### src/rtl/cache_bus_arbiter_pkg.sv
// Shared types, defaults and the round-robin pick helper for the cache bus arbiter.
// Optional feature macro: ARB_TIMEOUT_EN (grant hold timeout).
package cache_arb_pkg;

   typedef enum logic [1:0] {
      IDLE    = 2'd0,
      GRANT_C = 2'd1,
      GRANT_M = 2'd2
   } arb_state_e;

   localparam int unsigned NUM_PROC_DEF       = 8;
   localparam int unsigned NUM_SNOOP_DEF      = 8;
   localparam int unsigned TIMEOUT_CYCLES_DEF = 256;

   // Widest requester vector the pick helper supports.
   localparam int unsigned RR_MAX_N = 32;
   localparam int unsigned RR_IDX_W = $clog2(RR_MAX_N);

   // One-hot pick of the first set request at or after (ptr+1) mod n, with wrap.
   function automatic logic [RR_MAX_N-1:0] rr_pick(input logic [RR_MAX_N-1:0] req,
                                                   input int unsigned ptr,
                                                   input int unsigned n);
      logic [RR_MAX_N-1:0] pick;
      logic                found;
      logic [RR_IDX_W-1:0] idx;
      pick  = '0;
      found = 1'b0;
      for (int unsigned i = 1; i <= RR_MAX_N; i++) begin
         if (i <= n) begin
            idx = RR_IDX_W'((ptr + i) % n);
            if (!found && req[idx]) begin
               pick[idx] = 1'b1;
               found     = 1'b1;
            end
         end
      end
      return pick;
   endfunction

endpackage

### src/rtl/cache_bus_arbiter_if.sv
// Request/grant bundle between the cache controllers, memory and the bus arbiter.
// Optional feature macro: ARB_TIMEOUT_EN (drives Arb_timeout).
interface cache_bus_arbiter_if
   import cache_arb_pkg::*;
#(
   parameter int unsigned NUM_PROC  = NUM_PROC_DEF,
   parameter int unsigned NUM_SNOOP = NUM_SNOOP_DEF
);

   logic [NUM_PROC-1:0]  Com_Bus_Req_proc;
   logic [NUM_PROC-1:0]  Com_Bus_Gnt_proc;
   logic [NUM_SNOOP-1:0] Com_Bus_Req_snoop;
   logic [NUM_SNOOP-1:0] Com_Bus_Gnt_snoop;
   logic                 Mem_snoop_req;
   logic                 Mem_snoop_gnt;
   logic                 Bus_busy;
   logic                 Arb_timeout;

   // Requesters: caches and lower-level memory.
   modport master (
      output Com_Bus_Req_proc, Com_Bus_Req_snoop, Mem_snoop_req,
      input  Com_Bus_Gnt_proc, Com_Bus_Gnt_snoop, Mem_snoop_gnt, Bus_busy, Arb_timeout
   );

   // Arbiter.
   modport slave (
      input  Com_Bus_Req_proc, Com_Bus_Req_snoop, Mem_snoop_req,
      output Com_Bus_Gnt_proc, Com_Bus_Gnt_snoop, Mem_snoop_gnt, Bus_busy, Arb_timeout
   );

endinterface

### src/rtl/cache_bus_arbiter_rr_arbiter.sv
// Non-preemptive round-robin arbiter with a lowest-priority fallback requester.
// Optional feature macro: ARB_TIMEOUT_EN (forced release after TIMEOUT grant cycles).
module rr_arbiter
   import cache_arb_pkg::*;
#(
   parameter int unsigned N       = 8,
   parameter int unsigned TIMEOUT = TIMEOUT_CYCLES_DEF
) (
   input  logic         clk,
   input  logic         rst,
   input  logic [N-1:0] req,
   input  logic         alt_req,
   output logic [N-1:0] gnt,
   output logic         alt_gnt,
   output logic         timeout
);

   arb_state_e          state;
   logic [RR_IDX_W-1:0] ptr;
   logic [RR_MAX_N-1:0] pick_full;
   logic [RR_IDX_W-1:0] pick_idx;

   // Next owner candidate and its index, from the current pointer.
   always_comb begin
      pick_full = rr_pick(RR_MAX_N'(req), 32'(ptr), N);
      pick_idx  = '0;
      for (int unsigned i = 0; i < RR_MAX_N; i++) begin
         if (pick_full[i]) pick_idx = RR_IDX_W'(i);
      end
   end

`ifdef ARB_TIMEOUT_EN
   localparam int unsigned CNT_W = $clog2(TIMEOUT + 1);
   logic [CNT_W-1:0] cnt;

   // Grant FSM with hold counter; the counter's last value forces release.
   always_ff @(posedge clk) begin
      if (rst) begin
         state   <= IDLE;
         ptr     <= RR_IDX_W'(N - 1);
         gnt     <= '0;
         alt_gnt <= 1'b0;
         timeout <= 1'b0;
         cnt     <= '0;
      end else begin
         timeout <= 1'b0;
         case (state)
            IDLE: begin
               if (|req) begin
                  gnt   <= pick_full[N-1:0];
                  ptr   <= pick_idx;
                  cnt   <= '0;
                  state <= GRANT_C;
               end else if (alt_req) begin
                  alt_gnt <= 1'b1;
                  cnt     <= '0;
                  state   <= GRANT_M;
               end
            end
            GRANT_C: begin
               if (!(|(req & gnt))) begin
                  gnt   <= '0;
                  state <= IDLE;
               end else if (cnt == CNT_W'(TIMEOUT - 1)) begin
                  gnt     <= '0;
                  timeout <= 1'b1;
                  state   <= IDLE;
               end else begin
                  cnt <= cnt + 1'b1;
               end
            end
            GRANT_M: begin
               if (!alt_req) begin
                  alt_gnt <= 1'b0;
                  state   <= IDLE;
               end else if (cnt == CNT_W'(TIMEOUT - 1)) begin
                  alt_gnt <= 1'b0;
                  timeout <= 1'b1;
                  state   <= IDLE;
               end else begin
                  cnt <= cnt + 1'b1;
               end
            end
            default: begin
               gnt     <= '0;
               alt_gnt <= 1'b0;
               state   <= IDLE;
            end
         endcase
      end
   end
`else
   // TIMEOUT only shapes the timeout build; here grants are held indefinitely.
   assign timeout = (TIMEOUT == 0) ? 1'b0 : 1'b0;

   // Grant FSM: hold the owner until it drops its request, then one idle cycle.
   always_ff @(posedge clk) begin
      if (rst) begin
         state   <= IDLE;
         ptr     <= RR_IDX_W'(N - 1);
         gnt     <= '0;
         alt_gnt <= 1'b0;
      end else begin
         case (state)
            IDLE: begin
               if (|req) begin
                  gnt   <= pick_full[N-1:0];
                  ptr   <= pick_idx;
                  state <= GRANT_C;
               end else if (alt_req) begin
                  alt_gnt <= 1'b1;
                  state   <= GRANT_M;
               end
            end
            GRANT_C: begin
               if (!(|(req & gnt))) begin
                  gnt   <= '0;
                  state <= IDLE;
               end
            end
            GRANT_M: begin
               if (!alt_req) begin
                  alt_gnt <= 1'b0;
                  state   <= IDLE;
               end
            end
            default: begin
               gnt     <= '0;
               alt_gnt <= 1'b0;
               state   <= IDLE;
            end
         endcase
      end
   end
`endif

endmodule

### src/rtl/cache_bus_arbiter.sv
// Common-bus arbiter: independent proc-side and snoop-side round-robin grants,
// memory as lowest-priority snoop requester.
// Optional feature macro: ARB_TIMEOUT_EN (forced release and Arb_timeout pulse).
module cache_bus_arbiter
   import cache_arb_pkg::*;
#(
   parameter int unsigned NUM_PROC       = NUM_PROC_DEF,
   parameter int unsigned NUM_SNOOP      = NUM_SNOOP_DEF,
   parameter int unsigned TIMEOUT_CYCLES = TIMEOUT_CYCLES_DEF
) (
   input logic                 clk,
   input logic                 rst,
   cache_bus_arbiter_if.slave  bus
);

   logic [NUM_PROC-1:0]  gnt_proc;
   logic                 proc_alt_gnt;
   logic                 proc_timeout;
   logic [NUM_SNOOP-1:0] gnt_snoop;
   logic                 mem_gnt;
   logic                 snoop_timeout;

   rr_arbiter #(
      .N       (NUM_PROC),
      .TIMEOUT (TIMEOUT_CYCLES)
   ) u_proc (
      .clk     (clk),
      .rst     (rst),
      .req     (bus.Com_Bus_Req_proc),
      .alt_req (1'b0),
      .gnt     (gnt_proc),
      .alt_gnt (proc_alt_gnt),
      .timeout (proc_timeout)
   );

   rr_arbiter #(
      .N       (NUM_SNOOP),
      .TIMEOUT (TIMEOUT_CYCLES)
   ) u_snoop (
      .clk     (clk),
      .rst     (rst),
      .req     (bus.Com_Bus_Req_snoop),
      .alt_req (bus.Mem_snoop_req),
      .gnt     (gnt_snoop),
      .alt_gnt (mem_gnt),
      .timeout (snoop_timeout)
   );

   assign bus.Com_Bus_Gnt_proc  = gnt_proc;
   assign bus.Com_Bus_Gnt_snoop = gnt_snoop;
   assign bus.Mem_snoop_gnt     = mem_gnt;
   // Both are ORs of flop outputs, so they carry no extra latency; simultaneous
   // forced releases on the two sides merge into one pulse.
   assign bus.Bus_busy          = (|gnt_proc) | proc_alt_gnt | (|gnt_snoop) | mem_gnt;
   assign bus.Arb_timeout       = proc_timeout | snoop_timeout;

endmodule

### src/flat_wrapper.sv
// flat-port wrapper written by rule: the top's interface ports become plain ports
module cache_bus_arbiter_flat import cache_arb_pkg::*;
#(
   parameter int unsigned NUM_PROC       = NUM_PROC_DEF,
   parameter int unsigned NUM_SNOOP      = NUM_SNOOP_DEF,
   parameter int unsigned TIMEOUT_CYCLES = TIMEOUT_CYCLES_DEF
)
  (clk, rst, bus_Com_Bus_Req_proc, bus_Com_Bus_Req_snoop, bus_Mem_snoop_req, bus_Com_Bus_Gnt_proc, bus_Com_Bus_Gnt_snoop, bus_Mem_snoop_gnt, bus_Bus_busy, bus_Arb_timeout);
  cache_bus_arbiter_if #(.NUM_PROC(NUM_PROC), .NUM_SNOOP(NUM_SNOOP)) bus_i ();
  input logic clk;
  input logic rst;
  input wire logic [$bits(bus_i.Com_Bus_Req_proc)-1:0] bus_Com_Bus_Req_proc;
  input wire logic [$bits(bus_i.Com_Bus_Req_snoop)-1:0] bus_Com_Bus_Req_snoop;
  input wire logic [$bits(bus_i.Mem_snoop_req)-1:0] bus_Mem_snoop_req;
  output wire logic [$bits(bus_i.Com_Bus_Gnt_proc)-1:0] bus_Com_Bus_Gnt_proc;
  output wire logic [$bits(bus_i.Com_Bus_Gnt_snoop)-1:0] bus_Com_Bus_Gnt_snoop;
  output wire logic [$bits(bus_i.Mem_snoop_gnt)-1:0] bus_Mem_snoop_gnt;
  output wire logic [$bits(bus_i.Bus_busy)-1:0] bus_Bus_busy;
  output wire logic [$bits(bus_i.Arb_timeout)-1:0] bus_Arb_timeout;
  assign bus_i.Com_Bus_Req_proc = bus_Com_Bus_Req_proc;
  assign bus_i.Com_Bus_Req_snoop = bus_Com_Bus_Req_snoop;
  assign bus_i.Mem_snoop_req = bus_Mem_snoop_req;
  assign bus_Com_Bus_Gnt_proc = bus_i.Com_Bus_Gnt_proc;
  assign bus_Com_Bus_Gnt_snoop = bus_i.Com_Bus_Gnt_snoop;
  assign bus_Mem_snoop_gnt = bus_i.Mem_snoop_gnt;
  assign bus_Bus_busy = bus_i.Bus_busy;
  assign bus_Arb_timeout = bus_i.Arb_timeout;
  cache_bus_arbiter #(.NUM_PROC(NUM_PROC), .NUM_SNOOP(NUM_SNOOP), .TIMEOUT_CYCLES(TIMEOUT_CYCLES)) u_core (.clk(clk), .rst(rst), .bus(bus_i));
endmodule
### config.mk
export PLATFORM = asap7
export DESIGN_NAME = cache_bus_arbiter_flat
export DESIGN_NICKNAME = d
export VERILOG_FILES = /design/src/rtl/cache_bus_arbiter_pkg.sv /design/src/rtl/cache_bus_arbiter_if.sv /design/src/rtl/cache_bus_arbiter_rr_arbiter.sv /design/src/rtl/cache_bus_arbiter.sv /design/src/flat_wrapper.sv
export SDC_FILE = /design/constraint.sdc
export NUM_CORES = 1
export LEC_CHECK = 0
export BUFFER_PORTS_ARGS = -buffer_cell BUFx2_ASAP7_75t_R
export CAP_MARGIN = 20
export CORE_ASPECT_RATIO = 0.5
export CORE_MARGIN = 1
export CORE_UTILIZATION = 50
export CORNER = WC
export DETAILED_ROUTE_END_ITERATION = 16
export HOLD_SLACK_MARGIN = 15.0
export PLACE_DENSITY = 0.7
export SYNTH_ARGS = -nofsm -noshare
export SYNTH_HDL_FRONTEND = slang
export SYNTH_HIERARCHICAL = 1
export SYNTH_MINIMUM_KEEP_SIZE = 0
export SYNTH_SLANG_ARGS = --single-unit
### constraint.sdc
# times in ps, capacitances in fF
create_clock -name clk -period 1360 [get_ports clk]
set_input_delay 204 -clock clk [delete_from_list [all_inputs] [get_ports clk]]
set_output_delay 204 -clock clk [all_outputs]
set_load 3 [all_outputs]
### asap7_excerpts/config.mk
# From asap7/config.mk (excerpt)
# The design's config.mk overrides what is set with ?=.
export DONT_USE_CELLS          = *x1p*_ASAP7* *xp*_ASAP7*
export DONT_USE_CELLS          += SDF* ICG*
export MIN_ROUTING_LAYER       ?= M2
export MIN_CLK_ROUTING_LAYER   ?= M4
export MAX_ROUTING_LAYER       ?= M7
### asap7_excerpts/tech.lef
# From asap7/lef/asap7_tech_1x_201209.lef (excerpt)
LAYER M2
  TYPE ROUTING ;
  DIRECTION HORIZONTAL ;
  WIDTH 0.018 ;
  PITCH 0.045 0.036 ;
END M2
LAYER M3
  TYPE ROUTING ;
  DIRECTION VERTICAL ;
  PITCH 0.036 ;
  WIDTH 0.018 ;
END M3
LAYER M4
  TYPE ROUTING ;
  DIRECTION HORIZONTAL ;
  PITCH 0.048 ;
  WIDTH 0.024 ;
END M4
LAYER M5
  TYPE ROUTING ;
  DIRECTION VERTICAL ;
  PITCH 0.048 ;
  WIDTH 0.024 ;
END M5
LAYER M6
  TYPE ROUTING ;
  DIRECTION HORIZONTAL ;
  PITCH 0.064 ;
  WIDTH 0.032 ;
END M6
LAYER M7
  TYPE ROUTING ;
  DIRECTION VERTICAL ;
  PITCH 0.064 ;
  WIDTH 0.032 ;
  TYPE ROUTING ;
  DIRECTION VERTICAL ;
END M7
# From asap7/lef/asap7sc7p5t_28_R_1x_220121a.lef (excerpt)
SITE asap7sc7p5t
  CLASS CORE ;
  SIZE 0.054 BY 0.270 ;
END asap7sc7p5t
### asap7_excerpts/setRC.tcl
# From asap7/setRC.tcl (excerpt)
# kohm/um and fF/um, for estimates until the routed wires are extracted.
set_layer_rc -layer M2 -resistance 4.62311E-02 -capacitance 1.84542E-01
set_layer_rc -layer M3 -resistance 3.63251E-02 -capacitance 1.53955E-01
set_layer_rc -layer M4 -resistance 2.03083E-02 -capacitance 1.89434E-01
set_layer_rc -layer M5 -resistance 1.93005E-02 -capacitance 1.71593E-01
set_layer_rc -layer M6 -resistance 1.18619E-02 -capacitance 1.76146E-01
set_layer_rc -layer M7 -resistance 1.25311E-02 -capacitance 1.47030E-01
set_wire_rc -signal -resistance 3.23151E-02 -capacitance 1.73323E-01
set_wire_rc -clock -resistance 5.13971E-02 -capacitance 1.44549E-01
### asap7_excerpts/cells.lib
/* Parts of the Liberty data used for synthesis and timing (excerpt, values as in the source). It
   holds, for a selection of cell families, the type with the most instances after synthesis of run
   1. Some cells of the worst setup path after layout of run 1 are included. Delay tables are given
   for some arcs of that path. All files have the units and conditions of the first. Everything else
   is left out. */
/* asap7/lib/NLDM/asap7sc7p5t_AO_RVT_SS_nldm_211120.lib.gz */
library (asap7sc7p5t_AO_RVT_SS_nldm_211120) {
  delay_model : table_lookup;
  capacitive_load_unit (1,ff);
  leakage_power_unit : "1pW";
  time_unit : "1ps";
  voltage_unit : "1V";
  input_threshold_pct_fall : 50;
  input_threshold_pct_rise : 50;
  nom_temperature : 100;
  nom_voltage : 0.63;
  output_threshold_pct_fall : 50;
  output_threshold_pct_rise : 50;
  slew_lower_threshold_pct_fall : 10;
  slew_lower_threshold_pct_rise : 10;
  slew_upper_threshold_pct_fall : 90;
  slew_upper_threshold_pct_rise : 90;
  operating_conditions (PVT_0P63V_100C) {
    process : 1;
    temperature : 100;
    voltage : 0.63;
  }
  lu_table_template (delay_template_7x7_x1) {
    variable_1 : input_net_transition;
    variable_2 : total_output_net_capacitance;
  }
  cell (AO21x1_ASAP7_75t_R) {
    area : 0.08748;
    leakage_power () {
      value : 1595.57;
    }
    pin (Y) {
      direction : output;
      function : "(A1 * A2) + (B)";
    }
    pin (A1) {
      direction : input;
      capacitance : 0.514506;
    }
    pin (A2) {
      direction : input;
      capacitance : 0.528252;
    }
    pin (B) {
      direction : input;
      capacitance : 0.529141;
    }
  }
  cell (AO21x2_ASAP7_75t_R) {
    area : 0.10206;
    pin (Y) {
      direction : output;
      function : "(A1 * A2) + (B)";
      timing () {
        related_pin : "A2";
        timing_sense : positive_unate;
        timing_type : combinational;
        cell_fall (delay_template_7x7_x1) {
          index_1 ("5, 10, 20, 40, 80, 160, 320");
          index_2 ("1.44, 2.88, 5.76, 11.52, 23.04, 46.08, 92.16");
          values ( \
            "35.9071, 41.2152, 49.8798, 64.9402, 93.3425, 149.257, 260.735", \
            "37.0867, 42.363, 51.0539, 66.1512, 94.5605, 150.478, 261.962", \
            "39.8211, 45.1128, 53.8023, 68.9025, 97.3219, 153.264, 264.739", \
            "46.0266, 51.2929, 59.7023, 74.8149, 103.233, 159.147, 270.616", \
            "56.3275, 61.8239, 70.7593, 85.997, 114.443, 170.334, 281.724", \
            "69.9629, 75.7756, 84.945, 100.581, 129.29, 184.88, 296.28", \
            "88.2175, 94.5976, 104.189, 120.233, 149.037, 205.232, 317.19" \
          );
        }
      }
    }
    pin (A1) {
      direction : input;
      capacitance : 0.514953;
    }
    pin (A2) {
      direction : input;
      capacitance : 0.529686;
    }
    pin (B) {
      direction : input;
      capacitance : 0.530288;
    }
  }
}
/* asap7/lib/NLDM/asap7sc7p5t_INVBUF_RVT_SS_nldm_220122.lib.gz */
library (asap7sc7p5t_INVBUF_RVT_SS_nldm_211120) {
  cell (INVx1_ASAP7_75t_R) {
    area : 0.04374;
    leakage_power () {
      value : 707.158;
    }
    pin (Y) {
      direction : output;
      function : "!A";
    }
    pin (A) {
      direction : input;
      capacitance : 0.578766;
    }
  }
}
/* asap7/lib/NLDM/asap7sc7p5t_OA_RVT_SS_nldm_211120.lib.gz */
library (asap7sc7p5t_OA_RVT_SS_nldm_211120) {
  cell (OA211x2_ASAP7_75t_R) {
    area : 0.11664;
    leakage_power () {
      value : 2244.72;
    }
    pin (Y) {
      direction : output;
      function : "(A1 * B * C) + (A2 * B * C)";
    }
    pin (A1) {
      direction : input;
      capacitance : 0.452518;
    }
    pin (A2) {
      direction : input;
      capacitance : 0.481403;
    }
    pin (B) {
      direction : input;
      capacitance : 0.364942;
    }
    pin (C) {
      direction : input;
      capacitance : 0.375156;
    }
  }
}
/* asap7/lib/NLDM/asap7sc7p5t_SEQ_RVT_SS_nldm_220123.lib */
library (asap7sc7p5t_SEQ_RVT_SS_nldm_220123) {
  cell (DFFHQNx1_ASAP7_75t_R) {
    area : 0.2916;
    leakage_power () {
      value : 3148.24;
    }
    pin (QN) {
      direction : output;
      function : "IQN";
    }
    pin (CLK) {
      direction : input;
      capacitance : 0.446638;
    }
    pin (D) {
      direction : input;
      capacitance : 0.524726;
    }
    ff (IQN,IQNN) {
      clocked_on : "CLK";
      next_state : "!D";
    }
  }
}
/* asap7/lib/NLDM/asap7sc7p5t_SIMPLE_RVT_SS_nldm_211120.lib.gz */
library (asap7sc7p5t_SIMPLE_RVT_SS_nldm_211120) {
  lu_table_template (delay_template_7x7_x1) {
    variable_1 : input_net_transition;
    variable_2 : total_output_net_capacitance;
  }
  cell (AND2x2_ASAP7_75t_R) {
    area : 0.08748;
    leakage_power () {
      value : 2258.46;
    }
    pin (Y) {
      direction : output;
      function : "(A * B)";
    }
    pin (A) {
      direction : input;
      capacitance : 0.447496;
    }
    pin (B) {
      direction : input;
      capacitance : 0.490388;
    }
  }
  cell (OR3x1_ASAP7_75t_R) {
    area : 0.08748;
    pin (Y) {
      direction : output;
      function : "(A) + (B) + (C)";
      timing () {
        related_pin : "C";
        timing_sense : positive_unate;
        timing_type : combinational;
        cell_fall (delay_template_7x7_x1) {
          index_1 ("5, 10, 20, 40, 80, 160, 320");
          index_2 ("0.72, 1.44, 2.88, 5.76, 11.52, 23.04, 46.08");
          values ( \
            "43.1336, 48.6578, 57.6897, 73.1781, 101.795, 157.706, 269.092", \
            "44.2832, 49.8127, 58.8612, 74.3498, 102.966, 158.86, 270.26", \
            "46.2898, 51.8108, 60.8392, 76.32, 104.954, 160.882, 272.265", \
            "49.9615, 55.4759, 64.4735, 79.9924, 108.598, 164.506, 275.89", \
            "55.8616, 61.5917, 70.8082, 86.4769, 115.17, 171.063, 282.463", \
            "63.9555, 70.0792, 79.7669, 95.8531, 124.937, 181.136, 292.48", \
            "75.9836, 82.5547, 92.858, 109.67, 139.301, 195.703, 307.468" \
          );
        }
      }
    }
    pin (A) {
      direction : input;
      capacitance : 0.549179;
    }
    pin (B) {
      direction : input;
      capacitance : 0.510903;
    }
    pin (C) {
      direction : input;
      capacitance : 0.511424;
    }
  }
}
* Word-level counts from Yosys, hierarchy flattened
Cells that the tools add are included.
** Storage, ports and cells
- Bits in registers :: 27
- Input port bits :: 19
- Output and inout bits :: 19
- Logic and storage cells :: 321
** Operators by class
- Add/sub/neg operators :: 16
- Reduce and logical (&&, ||, !) cells :: 59
- Bitwise gates (word level) :: 21
- $lt $le $gt $ge :: 32
- Equality and inequality tests :: 12
- Muxes and demuxes :: 174
** Operators with widths (count)
- $mux W32 :: 12
- $or A32 B8 Y32 :: 12
- $mux W3 :: 58
- $lt A3 B6 Y1 const B :: 16
- $mux W8 :: 8
- $mux W1 :: 51
- $bmux W1 S3 :: 16
- $demux W1 S3 :: 16
- $ge A3 B1 Y1 const B :: 16
- $pmux W8 S3 :: 2
- $reduce_or A8 Y1 :: 6
- $logic_and A1 B1 Y1 :: 30
- $add A3 B3 Y3 const B :: 8
- $and A8 B8 Y8 :: 2
- $mux W2 :: 8
- $or A8 B8 Y8 :: 2
- $logic_not A1 Y1 :: 14
- $ne A2 B2 Y1 const B :: 7
- $add A3 B1 Y3 const B :: 4
- $add A3 B2 Y3 const B :: 4
- $reduce_and A3 Y1 :: 3
- $pmux W2 S3 :: 1
- $reduce_and A2 Y1 :: 3
- $eq A2 B1 Y1 const B :: 2
- 8 further kinds :: 13

* Longest topological paths before layout
Gate-level depths: netlist of run 1.
- Depth in word-level cells :: 56
- Depth in mapped cells :: 12
- Depth with buffers taken out :: 9

* Modules after synthesis
The synthesis of run 1 kept the hierarchy.
** Modules (own cells, without submodules)
- rr_arbiter (u_core.u_snoop) :: area each 29.175 sq um, cells an instance 258, sequential area each 4.082 sq um, times used 1
- rr_arbiter (u_core.u_proc) :: area each 27.833 sq um, cells an instance 253, sequential area each 4.082 sq um, times used 1
- cache_bus_arbiter :: area each 0.729 sq um, cells an instance 8, sequential area each 0.000 sq um, times used 1

* Least setup slack after synthesis of run 1
Ideal clock, no wire load.
- Path type :: in2reg
- Start :: input bus_Com_Bus_Req_proc[5]
- End :: register u_core.u_proc.ptr[2]
- Setup time :: 9.2 ps
- Arrival :: 663.4 ps
- Cell stages on the path :: 11
- Required time :: 1350.8 ps
- Slack :: 687.4 ps
- Path buffers :: 2
- Cells stage by stage :: NAND2x1 -> OA211x2 -> OR3x1 -> AND4x1 -> BUFx3 -> BUFx3 -> AND4x1 -> OA21x2 -> OR4x1 -> OR5x1 -> AO21x2
** On the way
- Longest elaborated chain between the ends :: 52
- Elaborated cells on any way between the ends :: 82
- Classes of those cells :: mux: 59; bitwise: 7; reduce/logical: 16
** Ends and longest elaborated chain
- start, declared :: line flat_wrapper.sv:12 : input wire logic [$bits(bus_i.Com_Bus_Req_proc)-1:0] bus_Com_Bus_Req_proc;
- $bmux W1 S3 :: line cache_bus_arbiter_pkg.sv:31 : if (!found && req[idx]) begin
- $mux W1 (not written as such) :: line cache_bus_arbiter_pkg.sv:31
- $mux W1 :: line cache_bus_arbiter_pkg.sv:31
- $logic_not A1 Y1 :: line cache_bus_arbiter_pkg.sv:31
- $logic_and A1 B1 Y1 :: line cache_bus_arbiter_pkg.sv:31
- $mux W1 :: line cache_bus_arbiter_pkg.sv:31
- $logic_not A1 Y1 :: line cache_bus_arbiter_pkg.sv:31
- $logic_and A1 B1 Y1 :: line cache_bus_arbiter_pkg.sv:31
- [... 9 more ...]
- $mux W1 :: line cache_bus_arbiter_pkg.sv:31
- $logic_not A1 Y1 :: line cache_bus_arbiter_pkg.sv:31
- $logic_and A1 B1 Y1 :: line cache_bus_arbiter_pkg.sv:31
- $mux W1 :: line cache_bus_arbiter_pkg.sv:31
- $logic_not A1 Y1 :: line cache_bus_arbiter_pkg.sv:31
- $logic_and A1 B1 Y1 :: line cache_bus_arbiter_pkg.sv:31
- $mux W32 :: line cache_bus_arbiter_pkg.sv:31
- $mux W3 (28 in a row) :: line cache_bus_arbiter_rr_arbiter.sv:28 : if (pick_full[i]) pick_idx = RR_IDX_W'(i);
- end signal, assigned :: line cache_bus_arbiter_rr_arbiter.sv:100 : ptr <= RR_IDX_W'(N - 1);
- end signal, assigned :: line cache_bus_arbiter_rr_arbiter.sv:108 : ptr <= pick_idx;
- end, declared :: line cache_bus_arbiter_rr_arbiter.sv:19 : logic [RR_IDX_W-1:0] ptr;
Parallel ways exist; a longest one is shown, timed or not. The select of a mux whose other input is x is not followed.
A chain may end at the register's enable or synchronous reset.

* Worst setup path after layout of run 1
- Start :: register u_core.u_proc.ptr[0]
- End :: register u_core.u_proc.ptr[2]
** On the way
- Longest elaborated chain between the ends :: 53
- Elaborated cells on any way between the ends :: 128
- Classes of those cells :: add/sub: 8; order compare: 16; mux: 75; bitwise: 7; reduce/logical: 22
** Ends and longest elaborated chain (line)
- branches (longest 24 deep; another with $lt A3 B6 Y1)
- $mux W32 * :: cache_bus_arbiter_pkg.sv:31
- $mux W3 (27 in a row) :: cache_bus_arbiter_rr_arbiter.sv:28
- $mux W3 * :: cache_bus_arbiter_rr_arbiter.sv:28
Every way passes the cells marked *. The select of a mux whose other input is x is not followed.

* The excerpt's cells in the synthesized netlist of run 1
** Cells by type
- AND2x2 :: count 49, total area 4.287 sq um
- INVx1 :: count 49, total area 2.143 sq um
- OA211x2 :: count 34, total area 3.966 sq um
- AO21x1 :: count 31, total area 2.712 sq um
- DFFHQNx1 :: count 28, total area 8.165 sq um
- OR3x1 :: count 26, total area 2.274 sq um
- AO21x2 :: count 3, total area 0.306 sq um
- types not in the excerpt (40) :: count 299, total area 33.884 sq um
- all cells :: count 519, total area 57.737 sq um

* Slew, load and delay along the final worst setup path of run 1
Loads are pin plus wire capacitance. Wire resistance can move a delay away from a plain table lookup.
** Start of the path
- Path type :: reg2reg
- Launch clock arrival :: 78.1 ps
** Arc by arc
- DFFHQNx1 :: timing arc CLK->QN, edge in and out rise->rise, input wire delay 0.0 ps, input transition 43.3 ps, output load 0.52 fF, arc delay 79.9 ps
- BUFx2 :: timing arc A->Y, edge in and out rise->rise, input wire delay 0.0 ps, input transition 24.5 ps, output load 15.47 fF, arc delay 76.7 ps
- INVx1 :: timing arc A->Y, edge in and out rise->fall, input wire delay 2.1 ps, input transition 121.0 ps, output load 14.80 fF, arc delay 119.5 ps
- OA211x2 :: timing arc C->Y, edge in and out fall->fall, input wire delay 1.8 ps, input transition 171.4 ps, output load 2.41 fF, arc delay 116.3 ps
- OR3x1 :: timing arc C->Y, edge in and out fall->fall, input wire delay 0.2 ps, input transition 33.8 ps, output load 2.23 fF, arc delay 59.2 ps
- AND4x1 :: timing arc B->Y, edge in and out fall->fall, input wire delay 0.2 ps, input transition 34.7 ps, output load 12.18 fF, arc delay 86.6 ps
- AO32x1 :: timing arc A2->Y, edge in and out fall->fall, input wire delay 3.1 ps, input transition 135.7 ps, output load 1.26 fF, arc delay 72.7 ps
- AO222x2 :: timing arc C1->Y, edge in and out fall->fall, input wire delay 0.1 ps, input transition 25.9 ps, output load 0.59 fF, arc delay 61.7 ps
- OR3x1 :: timing arc A->Y, edge in and out fall->fall, input wire delay 0.0 ps, input transition 21.2 ps, output load 2.29 fF, arc delay 54.2 ps
- OR5x1 :: timing arc C->Y, edge in and out fall->fall, input wire delay 0.4 ps, input transition 35.3 ps, output load 0.59 fF, arc delay 71.4 ps
- AO21x2 :: timing arc A2->Y, edge in and out fall->fall, input wire delay 0.0 ps, input transition 24.1 ps, output load 0.62 fF, arc delay 38.0 ps
** At the end point
- Arrival :: 922.4 ps
- Required time :: 1441.6 ps
- Slack :: 519.2 ps

==> results of run 1 <==
==> layout by cell type, fill, tap and decap left out, types with 22 or more instances in the layout <==
cell type  count
INVx1         49
AND2x2        49
BUFx2         41
OA211x2       34
AO21x1        31
AND3x1        29
OA21x2        29
NOR2x1        28
OR3x1         26
DFFHQNx1      26
NAND2x1       22
AND4x1        22
==> critical path, delay by kind of cell, from the launching register on <==
kind | cells | cell delay (ps)
flip-flops | 1 | 80
buffers and inverters | 2 | 196
AND/OR/NAND/NOR | 4 | 271
AO/OA/AOI/OAI | 4 | 289
==> power by group through the flow <==
| stage | combinational (W) | sequential, W | clock [W] |
|---|---|---|---|
| floorplan | 0.000217 | 0.0000343 | 0 |
| global placement | 0.000227 | 0.0000392 | 0 |
| detailed placement | 0.000227 | 0.0000392 | 0 |
| CTS | 0.000227 | 0.0000383 | 0.00000914 |
| global route | 0.000238 | 0.0000388 | 0.00000969 |
| finish | 0.000231 | 0.0000384 | 0.00000910 |
==> worst paths after layout <==
kind,startpoint,to
worst min-delay path,u_core/u_proc/gnt[4],u_core/u_proc/gnt[4]
worst min register to register,u_core/u_proc/gnt[4],u_core/u_proc/gnt[4]
worst max register to register,u_core/u_proc/ptr[0],u_core/u_proc/ptr[2]
worst max-delay path,u_core/u_proc/ptr[0],u_core/u_proc/ptr[2]
==> metrics by stage <==
step	worst slack [ps]	utilization, %	total power, W	hold slack, ps
2_1_floorplan	687	-	0.000251	97.9
3_3_place_gp	538	53.5	0.000266	101
3_5_place_dp	537	53.5	0.000266	104
4_1_cts	535	53.8	0.000275	104
5_1_grt	504	53.8	0.000287	107
6_report	519	53.8	0.000278	104
==> final cells by class <==
class / instances / share of cell area [%]
repair buffers: 41 / 5.04
flip-flops and latches: 28 / 13.8
tie cells: 4 / 0.295
clock inverters: 1 / 0.123
inverters: 50 / 3.73
multi-input cells: 404 / 73.8
clock buffers: 3 / 0.516
well taps: 54 / 2.65
==> registers in the layout, indices dropped and copies added (netlist names) <==
register / count
u_core/u_proc/alt_gnt: 1
u_core/u_snoop/alt_gnt: 1
u_core/u_snoop/gnt: 8
u_core/u_snoop/state: 2
u_core/u_proc/ptr: 3
u_core/u_proc/state: 2
u_core/u_snoop/ptr: 3
u_core/u_proc/gnt: 8
==> layer usage <==
layer	GRT usage, %	vias to the layer above	part of all wire, %
M1	-	1955	-
M3	20.7	395	51
M6	0	0	0.15
M5	2.23	2	2.9
M2	22.1	2751	37
M4	0.587	47	8.9
M7	0	-	0
==> kinds of logic after synthesis <==
logic type	Yosys count
buffers and inverters	84
and+or+nand+nor	223
AOI/OAI and AO/OA	169
other	3
xor gates and xnor gates	12
DFF	28
==> run summary, run 1 <==
Proportion of total power due to net switching: 49.6%
Most used cell along the critical path: OR3x1
Depth of the CTS H-tree: 1
Clock tree root buffer cell: BUFx4
Instance area at placement: 59.0 sq um
Total of hold buffers inserted after clock tree synthesis: 0
Clock period minus final worst setup slack: 841 ps
Total negative slack for setup checks: 0 ps
DR pass1 iterations: 4
First-iteration detailed-routing DRC count: 225
Main area contributors after synthesis: DFFHQNx1 14%, AND2x2 7.4%, OA211x2 6.9%
Layout overhead on the synthesized area: 2.78%
Number of sinks driven by the clock tree: 28
Number of placement rows: 27
Remaining antenna violation count: 0
Number of remaining DRC errors: 0
Combinational family with the most area after synthesis: simple AND/OR/NAND/NOR gates
Ratio of cells with drive above 1 in the final layout: 39.7%
Critical-path cell list: BUFx2 -> INVx1 -> OA211x2 -> OR3x1 -> AND4x1 -> AO32x1 -> AO222x2 -> OR3x1 -> OR5x1 -> AO21x2
Clk pwr share: 3.3%
Area of combinational cells with multiple inputs: 43.8 sq um
Unrepaired setup endpoints after global routing: no
Top cell type's share of synthesized area: 14.1%
Number of buffers on the longest clock path: 2
GRT overflow: 0
Effective utilization at floorplan: 52.4%
Max incr delay on CP: 119 ps
Worst endpoint data arrival time: 922 ps
Clock latency at the later pin of the worst-skew pair: 79 ps
Number of inserted diodes: 0
Fmax: 1190 MHz
Placed instance count: 581
Number of maximum-capacitance constraint violations: 0
Leading register cell type out of synthesis: DFFHQNx1
Length of routed wiring on M2: 497 um
Die Height: 9.60 um
Share of flip-flops with an asynchronous set or reset after synthesis: 0%
Pwr dens: 4690 nW/um^2
Vias in the first global route: 4417
Number of I/O port buffers: 36
Total vias in the final route: 5150
Post-route clock period utilization: 61.8%
Overall die area: 165 sq um
Simple-Gate Fraction of Synth Area: 36.4%
Worst path slowest cell: INVx1
Worst slew pin tran: 231 ps
Flop pwr share: 13.8%
Total setup buffers inserted after CTS: 0
Cells after Synth: 519
Kind of critical path: reg2reg
Total Nets Final: 551
Post-synthesis share of cell area spent on full adders, half adders and majority gates: 0%
Routed WL: 1340 um
Top cell types by occurrence after synthesis: 49 x AND2x2, 49 x INVx1, 34 x OA211x2
Count of fill cells added during filler insertion: 612
Die width: 17.2 um
I/O pin count: 38
Final weighted congestion in routability-driven placement: 0.616
Crit path required time: 1442 ps
Combined global-route utilization of all metal layers: 9.53%
Wire length on M3: 681 um
Nature of the critical path startpoint: flip-flop
Number of register bits inferred by synthesis: 28
Worst min path class: reg2reg
Static power due to leakage: 730 nW
Worst-case clock skew: 4.80 ps
Xor and xnor area share after synthesis: 3.36%
Yosys top cell by area: DFFHQNx1
Number of distinct library cell variants in the gate-level netlist after synthesis: 47
Combined area of all synthesized cells: 57.7 sq um
Clock tree from TritonCTS: done
Run status: finished, final reports clean
Biggest fanout along the worst timing path: 21
NetSw: 0.000138 W
Pin count of the biggest net entering global routing: 34
Average vias per placed instance: 8.80
Worst supply voltage drop on vdd: 2160 uV
Capturing element type of the critical path: flip-flop
Core area: 110 sq um
Area fraction in compound gates after synthesis: 36.1%
Mean area per synthesized cell: 0.111 sq um
FF+latch area: 8.19 sq um
Routed WL per cell: 2.29 um
Sequential area share after synthesis: 14.1%
Depth of the worst register-to-register path: 10
Post-cts repair resize count: 0
Hold Path Depth: 2
Power share of the combinational group: 82.9%
Detail Placement HPWL: 1010 um
Total clock buffers created by CTS: 3
Setup violators final: 0
Internal power: 0.000140 W
Worst-case register-to-register setup slack: 519 ps
Final cell count without fillers: 585
Max-Slew Margin vs Limit: 27.9%
Final hold vios: 0
M4 routed wirelength: 120 um
Yosys warns: 35
Design Area, Final: 59.3 sq um
Max Transition Viols Final: 0
Wire length of the first global-routing pass: 2110 um
Clock slew seen by the registers of the worst setup and hold paths: 44 ps
Power figures use the tool's default switching activity.
==> run 2: changes to the inputs <==
==> constraint.sdc (replaced) <==
# times in ps, capacitances in fF
create_clock -name clk -period 845 [get_ports clk]
set_input_delay 126.75 -clock clk [delete_from_list [all_inputs] [get_ports clk]]
set_output_delay 126.75 -clock clk [all_outputs]
set_load 3 [all_outputs]
==> run 2 against run 1 <==
Effect of this change: count of clock-buffer cells in the layout is 1 higher; wire length is 0.67% lower; highest routed layer is now M5; clock skew decreased by 0.34 ps; register-to-register slack worse by 420 ps; flip-flop and latch count did not move; hold slack lost 34 ps.
==> run summary, run 2 (synthesized netlist as in run 1, its figures left out) <==
Run status: finished, final reports clean
Remaining antenna violation count: 0
Total of hold buffers inserted after clock tree synthesis: 0
Biggest fanout along the worst timing path: 23
Worst-case hold slack: 69.8 ps
Post-route clock period utilization: 87.9%
Number of buffers on the longest clock path: 2
Worst supply voltage drop on vdd: 3240 uV
Die Height: 9.60 um
Worst min path class: in2reg
Depth of the CTS H-tree: 1
Total setup buffers inserted after CTS: 0
Clock period minus final worst setup slack: 743 ps
Pwr dens: 7510 nW/um^2
Effective utilization at floorplan: 52.4%
Combined global-route utilization of all metal layers: 9.67%
Die width: 17.2 um
Flop pwr share: 13.4%
M4 routed wirelength: 120 um
Final cell count without fillers: 591
Post-cts repair resize count: 0
Power share of the combinational group: 83.1%
Max incr delay on CP: 122 ps
Total vias in the final route: 5126
Core area: 110 sq um
Unrepaired setup endpoints after global routing: no
Worst-case clock skew: 4.46 ps
Vias in the first global route: 4444
Overall die area: 165 sq um
Total Nets Final: 557
Number of I/O port buffers: 36
Worst endpoint data arrival time: 825 ps
Placed instance count: 587
Wire length on M3: 666 um
NetSw: 0.000221 W
Number of sinks driven by the clock tree: 28
Layout overhead on the synthesized area: 3.79%
Routed WL: 1330 um
Number of remaining DRC errors: 0
Clock tree root buffer cell: BUFx4
Length of routed wiring on M2: 499 um
Total negative slack for setup checks: 0 ps
Fmax: 1350 MHz
Average vias per placed instance: 8.67
Final hold vios: 0
Number of placement rows: 27
Top library cells by usage in the layout, fill and taps aside: 49 x INVx1, 49 x AND2x2, 44 x BUFx2, 34 x OA211x2, 31 x AO21x1
Clk pwr share: 3.5%
Clock slew seen by the registers of the worst setup and hold paths: 43 ps
Nature of the critical path startpoint: flip-flop
Critical-path cell list: BUFx3 -> NAND2x1 -> OA211x2 -> OR3x1 -> AND4x1 -> AO32x1 -> AO222x2 -> AO221x1 -> OR5x1 -> AO21x2
Detail Placement HPWL: 1040 um
Max-Slew Margin vs Limit: 42.4%
Clock tree from TritonCTS: done
Worst-case register-to-register setup slack: 102 ps
Setup violators final: 0
Routed WL per cell: 2.26 um
GRT overflow: 0
Number of maximum-capacitance constraint violations: 0
Max Transition Viols Final: 0
Crit path required time: 928 ps
Clock latency at the later pin of the worst-skew pair: 79 ps
First-iteration detailed-routing DRC count: 148
Kind of critical path: reg2reg
Internal power: 0.000228 W
Worst slew pin tran: 184 ps
Worst path slowest cell: DFFHQNx2
Largest regs: u_core/u_proc/gnt: 8 flops, u_core/u_snoop/gnt: 8 flops
Proportion of total power due to net switching: 49.1%
Ratio of cells with drive above 1 in the final layout: 40.4%
Total clock buffers created by CTS: 3
Final weighted congestion in routability-driven placement: 0.623
DR pass1 iterations: 4
I/O pin count: 38
Static power due to leakage: 741 nW
Wire length of the first global-routing pass: 2120 um
Pin count of the biggest net entering global routing: 25
Number of inserted diodes: 0
Capturing element type of the critical path: flip-flop
run 2: layer usage:
| layer | global-route usage, % | vias to the layer above | share of wire, % |
|---|---|---|---|
| M1 | - | 1968 | - |
| M2 | 22.5 | 2737 | 37 |
| M3 | 20.6 | 373 | 50 |
| M4 | 0.563 | 48 | 9.0 |
| M5 | 2.67 | 0 | 3.5 |
| M6 | 0 | 0 | 0 |
| M7 | 0 | - | 0 |
run 2: worst max-delay path: cells and delay by family, from the launching register on:
family                 cells  cell delay, ps
AOI/OAI and AO/OA          5             296
buffers and inverters      1              78
DFF                        1             122
and+or+nand+nor            4             241
run 2: power groups by stage:
stage,logic (W),registers (W),clock network (W)
floorplan,0.000349,0.0000552,0
global placement,0.000368,0.0000617,0
detailed placement,0.000369,0.0000615,0
CTS,0.000370,0.0000601,0.0000159
global route,0.000388,0.0000609,0.0000168
finish,0.000374,0.0000603,0.0000159
run 2: worst paths after layout:
path                                                 to  cells after the start                 start
worst max-delay path               u_core/u_proc/ptr[2]                     10  u_core/u_proc/ptr[1]
worst min-delay path            u_core/u_snoop/state[1]                      2     bus_Mem_snoop_req
worst max register to register     u_core/u_proc/ptr[2]                     10  u_core/u_proc/ptr[1]
worst min register to register     u_core/u_proc/gnt[4]                      2  u_core/u_proc/gnt[4]
run 2: area by class of cell:
cell class / instances / area (sq um)
tie cells: 4 / 0.175
clock buffers: 4 / 0.423
repair buffers: 47 / 3.53
well taps: 54 / 1.57
multi-input cells: 404 / 43.8
inverters: 50 / 2.22
fillers: 620 / 50.3
flip-flops and latches: 28 / 8.19
run 2: stage by stage:
stage                     total power (W)  cell area (sq um)  setup WS, ps  utilization [%]
after detailed placement         0.000430               59.5           116             54.0
final                            0.000450               59.9           102             54.4
after global routing             0.000466               59.9          86.3             54.4
after floorplan                  0.000404               57.8           216                -
after global placement           0.000430               59.5           120             54.0
after CTS                        0.000446               59.9           113             54.4
==> run 3: changes to the inputs <==
--- a/config.mk
+++ b/config.mk
@@ -7,11 +7,11 @@
 export LEC_CHECK = 0
 export BUFFER_PORTS_ARGS = -buffer_cell BUFx2_ASAP7_75t_R
 export CAP_MARGIN = 20
-export CORE_ASPECT_RATIO = 0.5
 export CORE_MARGIN = 1
 export CORE_UTILIZATION = 50
 export CORNER = WC
 export DETAILED_ROUTE_END_ITERATION = 16
+export GPL_TIMING_DRIVEN = 0
 export HOLD_SLACK_MARGIN = 15.0
 export PLACE_DENSITY = 0.7
 export SYNTH_ARGS = -nofsm -noshare
==> constraint.sdc (replaced) <==
# times in ps, capacitances in fF
create_clock -name clk -period 845 [get_ports clk]
set_input_delay 126.75 -clock clk [delete_from_list [all_inputs] [get_ports clk]]
set_output_delay 126.75 -clock clk [all_outputs]
set_load 1 [all_outputs]
==> run 3 against run 2 <==
Effect of this change: die area fell by 1.6%; combinational power rose by 7.2%; critical path depth rose by 1; non-clock buffer count rose by 23; wire length rose by 8.2%; via count rose by 2.8%; cell count rose by 8.0%; sequential share of layout area fell by 0.73 points; critical endpoint unchanged.
==> run summary, run 3 (synthesized netlist as in run 1, its figures left out) <==
DR pass1 iterations: 6
Wire length of the first global-routing pass: 2290 um
Static power due to leakage: 795 nW
Crit path required time: 927 ps
Effective utilization at floorplan: 51.3%
Final core utilization: 56.0%
Number of sinks driven by the clock tree: 28
GRT overflow: 0
Number of I/O port buffers: 36
Proportion of total power due to net switching: 47.3%
Top library cells by usage in the layout, fill and taps aside: 56 x BUFx2, 49 x INVx1, 49 x AND2x2, 34 x OA211x2, 31 x AO21x1
Fmax: 1440 MHz
Detail Placement HPWL: 1140 um
Internal power: 0.000248 W
Total setup buffers inserted after CTS: 0
Vias in the first global route: 4736
Worst slew pin tran: 137 ps
Layout overhead on the synthesized area: 9.29%
Run status: finished, final reports clean
First-iteration detailed-routing DRC count: 184
M4 routed wirelength: 165 um
Total Nets Final: 580
Ratio of cells with drive above 1 in the final layout: 42.5%
Pwr dens: 7480 nW/um^2
Pin count of the biggest net entering global routing: 16
Number of remaining DRC errors: 0
Biggest fanout along the worst timing path: 10
Max-Slew Margin vs Limit: 57.1%
Area of combinational cells with multiple inputs: 43.8 sq um
Clock latency at the later pin of the worst-skew pair: 79 ps
Worst-case clock skew: 4.60 ps
Final hold vios: 0
Worst endpoint data arrival time: 778 ps
Nature of the critical path startpoint: flip-flop
Placed instance count: 634
Clk pwr share: 3.3%
Die Height: 12.7 um
Capturing element type of the critical path: flip-flop
NetSw: 0.000223 W
Final cell count without fillers: 638
Total of hold buffers inserted after clock tree synthesis: 0
Critical path origin: u_core/u_proc/ptr[1]
Flop pwr share: 11.7%
Number of maximum-capacitance constraint violations: 0
Final Power: 0.000472 W
Reg2reg start: u_core/u_proc/ptr[1]
Total clock buffers created by CTS: 3
Length of routed wiring on M2: 579 um
Post-cts repair resize count: 0
Post-route clock period utilization: 82.4%
Combined global-route utilization of all metal layers: 10.5%
Unrepaired setup endpoints after global routing: no
Origin of the worst min-delay path: bus_Mem_snoop_req
Die width: 12.7 um
Number of placement rows: 39
Average vias per placed instance: 8.26
Number of inserted diodes: 0
Setup violators final: 0
Most frequent standard cell in the layout excluding fill and tap cells: BUFx2
Wire length on M3: 677 um
I/O pin count: 38
Overall die area: 162 sq um
Instance area at placement: 62.7 sq um
Total vias in the final route: 5272
Final weighted congestion in routability-driven placement: 0.634
Core area: 113 sq um
Count of fill cells added during filler insertion: 651
Routed WL: 1440 um
Depth of the CTS H-tree: 1
Kind of critical path: reg2reg
Worst supply voltage drop on vdd: 2790 uV
Total negative slack for setup checks: 0 ps
Worst min path class: in2reg
Clock tree from TritonCTS: done
Number of buffers on the longest clock path: 2
Clock slew seen by the registers of the worst setup and hold paths: 42 ps
Clock period minus final worst setup slack: 696 ps
Largest regs: u_core/u_proc/gnt: 8 flops, u_core/u_snoop/gnt: 8 flops
FF+latch area: 8.16 sq um
Max Transition Viols Final: 0
Design Area, Final: 63.1 sq um
Clock tree root buffer cell: BUFx4
Routed WL per cell: 2.26 um
Power share of the combinational group: 85.0%
Remaining antenna violation count: 0
run 3: through the flow:
step / worst slack [ps] / hold WS (ps)
finish: 149 / 70.6
global route: 140 / 69.1
CTS: 158 / 69.6
detailed placement: 162 / 105
global placement: 159 / 102
floorplan: 216 / 97.9
run 3: critical path, cell delays in order, from the launching register on:
cell and delay (ps):
DFFHQNx1 128, NOR2x1 67, XNOR2x2 79, OR3x1 57, AND4x1 32, BUFx3 38, BUFx3 44, AND4x1 30
OA21x2 35, OR4x1 74, OR5x1 70, AO21x2 41
run 3: final timing paths:
check / to / slack (ps) / depth (start not counted)
worst max-delay path: u_core/u_proc/ptr[2] / 149 / 11
worst min-delay path: u_core/u_snoop/state[1] / 71 / 2
worst max register to register: u_core/u_proc/ptr[2] / 149 / 11
worst min register to register: u_core/u_proc/gnt[4] / 105 / 2
run 3: power groups by stage:
| stage | Combinational [W] | Clock, W | Sequential, W |
|---|---|---|---|
| floorplan | 0.000343 | 0 | 0.0000552 |
| global placement | 0.000393 | 0 | 0.0000564 |
| detailed placement | 0.000395 | 0 | 0.0000563 |
| CTS | 0.000396 | 0.0000159 | 0.0000551 |
| global route | 0.000417 | 0.0000167 | 0.0000557 |
| finish | 0.000401 | 0.0000157 | 0.0000551 |
run 3: metal layers:
layer  vias up  share of wire (%)  global-route usage (%)
M2        2791                 40                    27.1
M7           -                  0                       0
M1        2014                  -                       -
M5           0                1.4                    1.66
M4          19                 11                    1.31
M6           0                  0                       0
M3         448                 47                    20.7
run 3: final cells by class:
cell class	instances	area share, %
multi-input cells	404	69.4
flip-flops and latches	28	12.9
plain buffers	34	5.41
repair buffers	36	4.16
well taps	78	3.60
inverters	50	3.51
clock buffers	4	0.670
tie cells	4	0.277
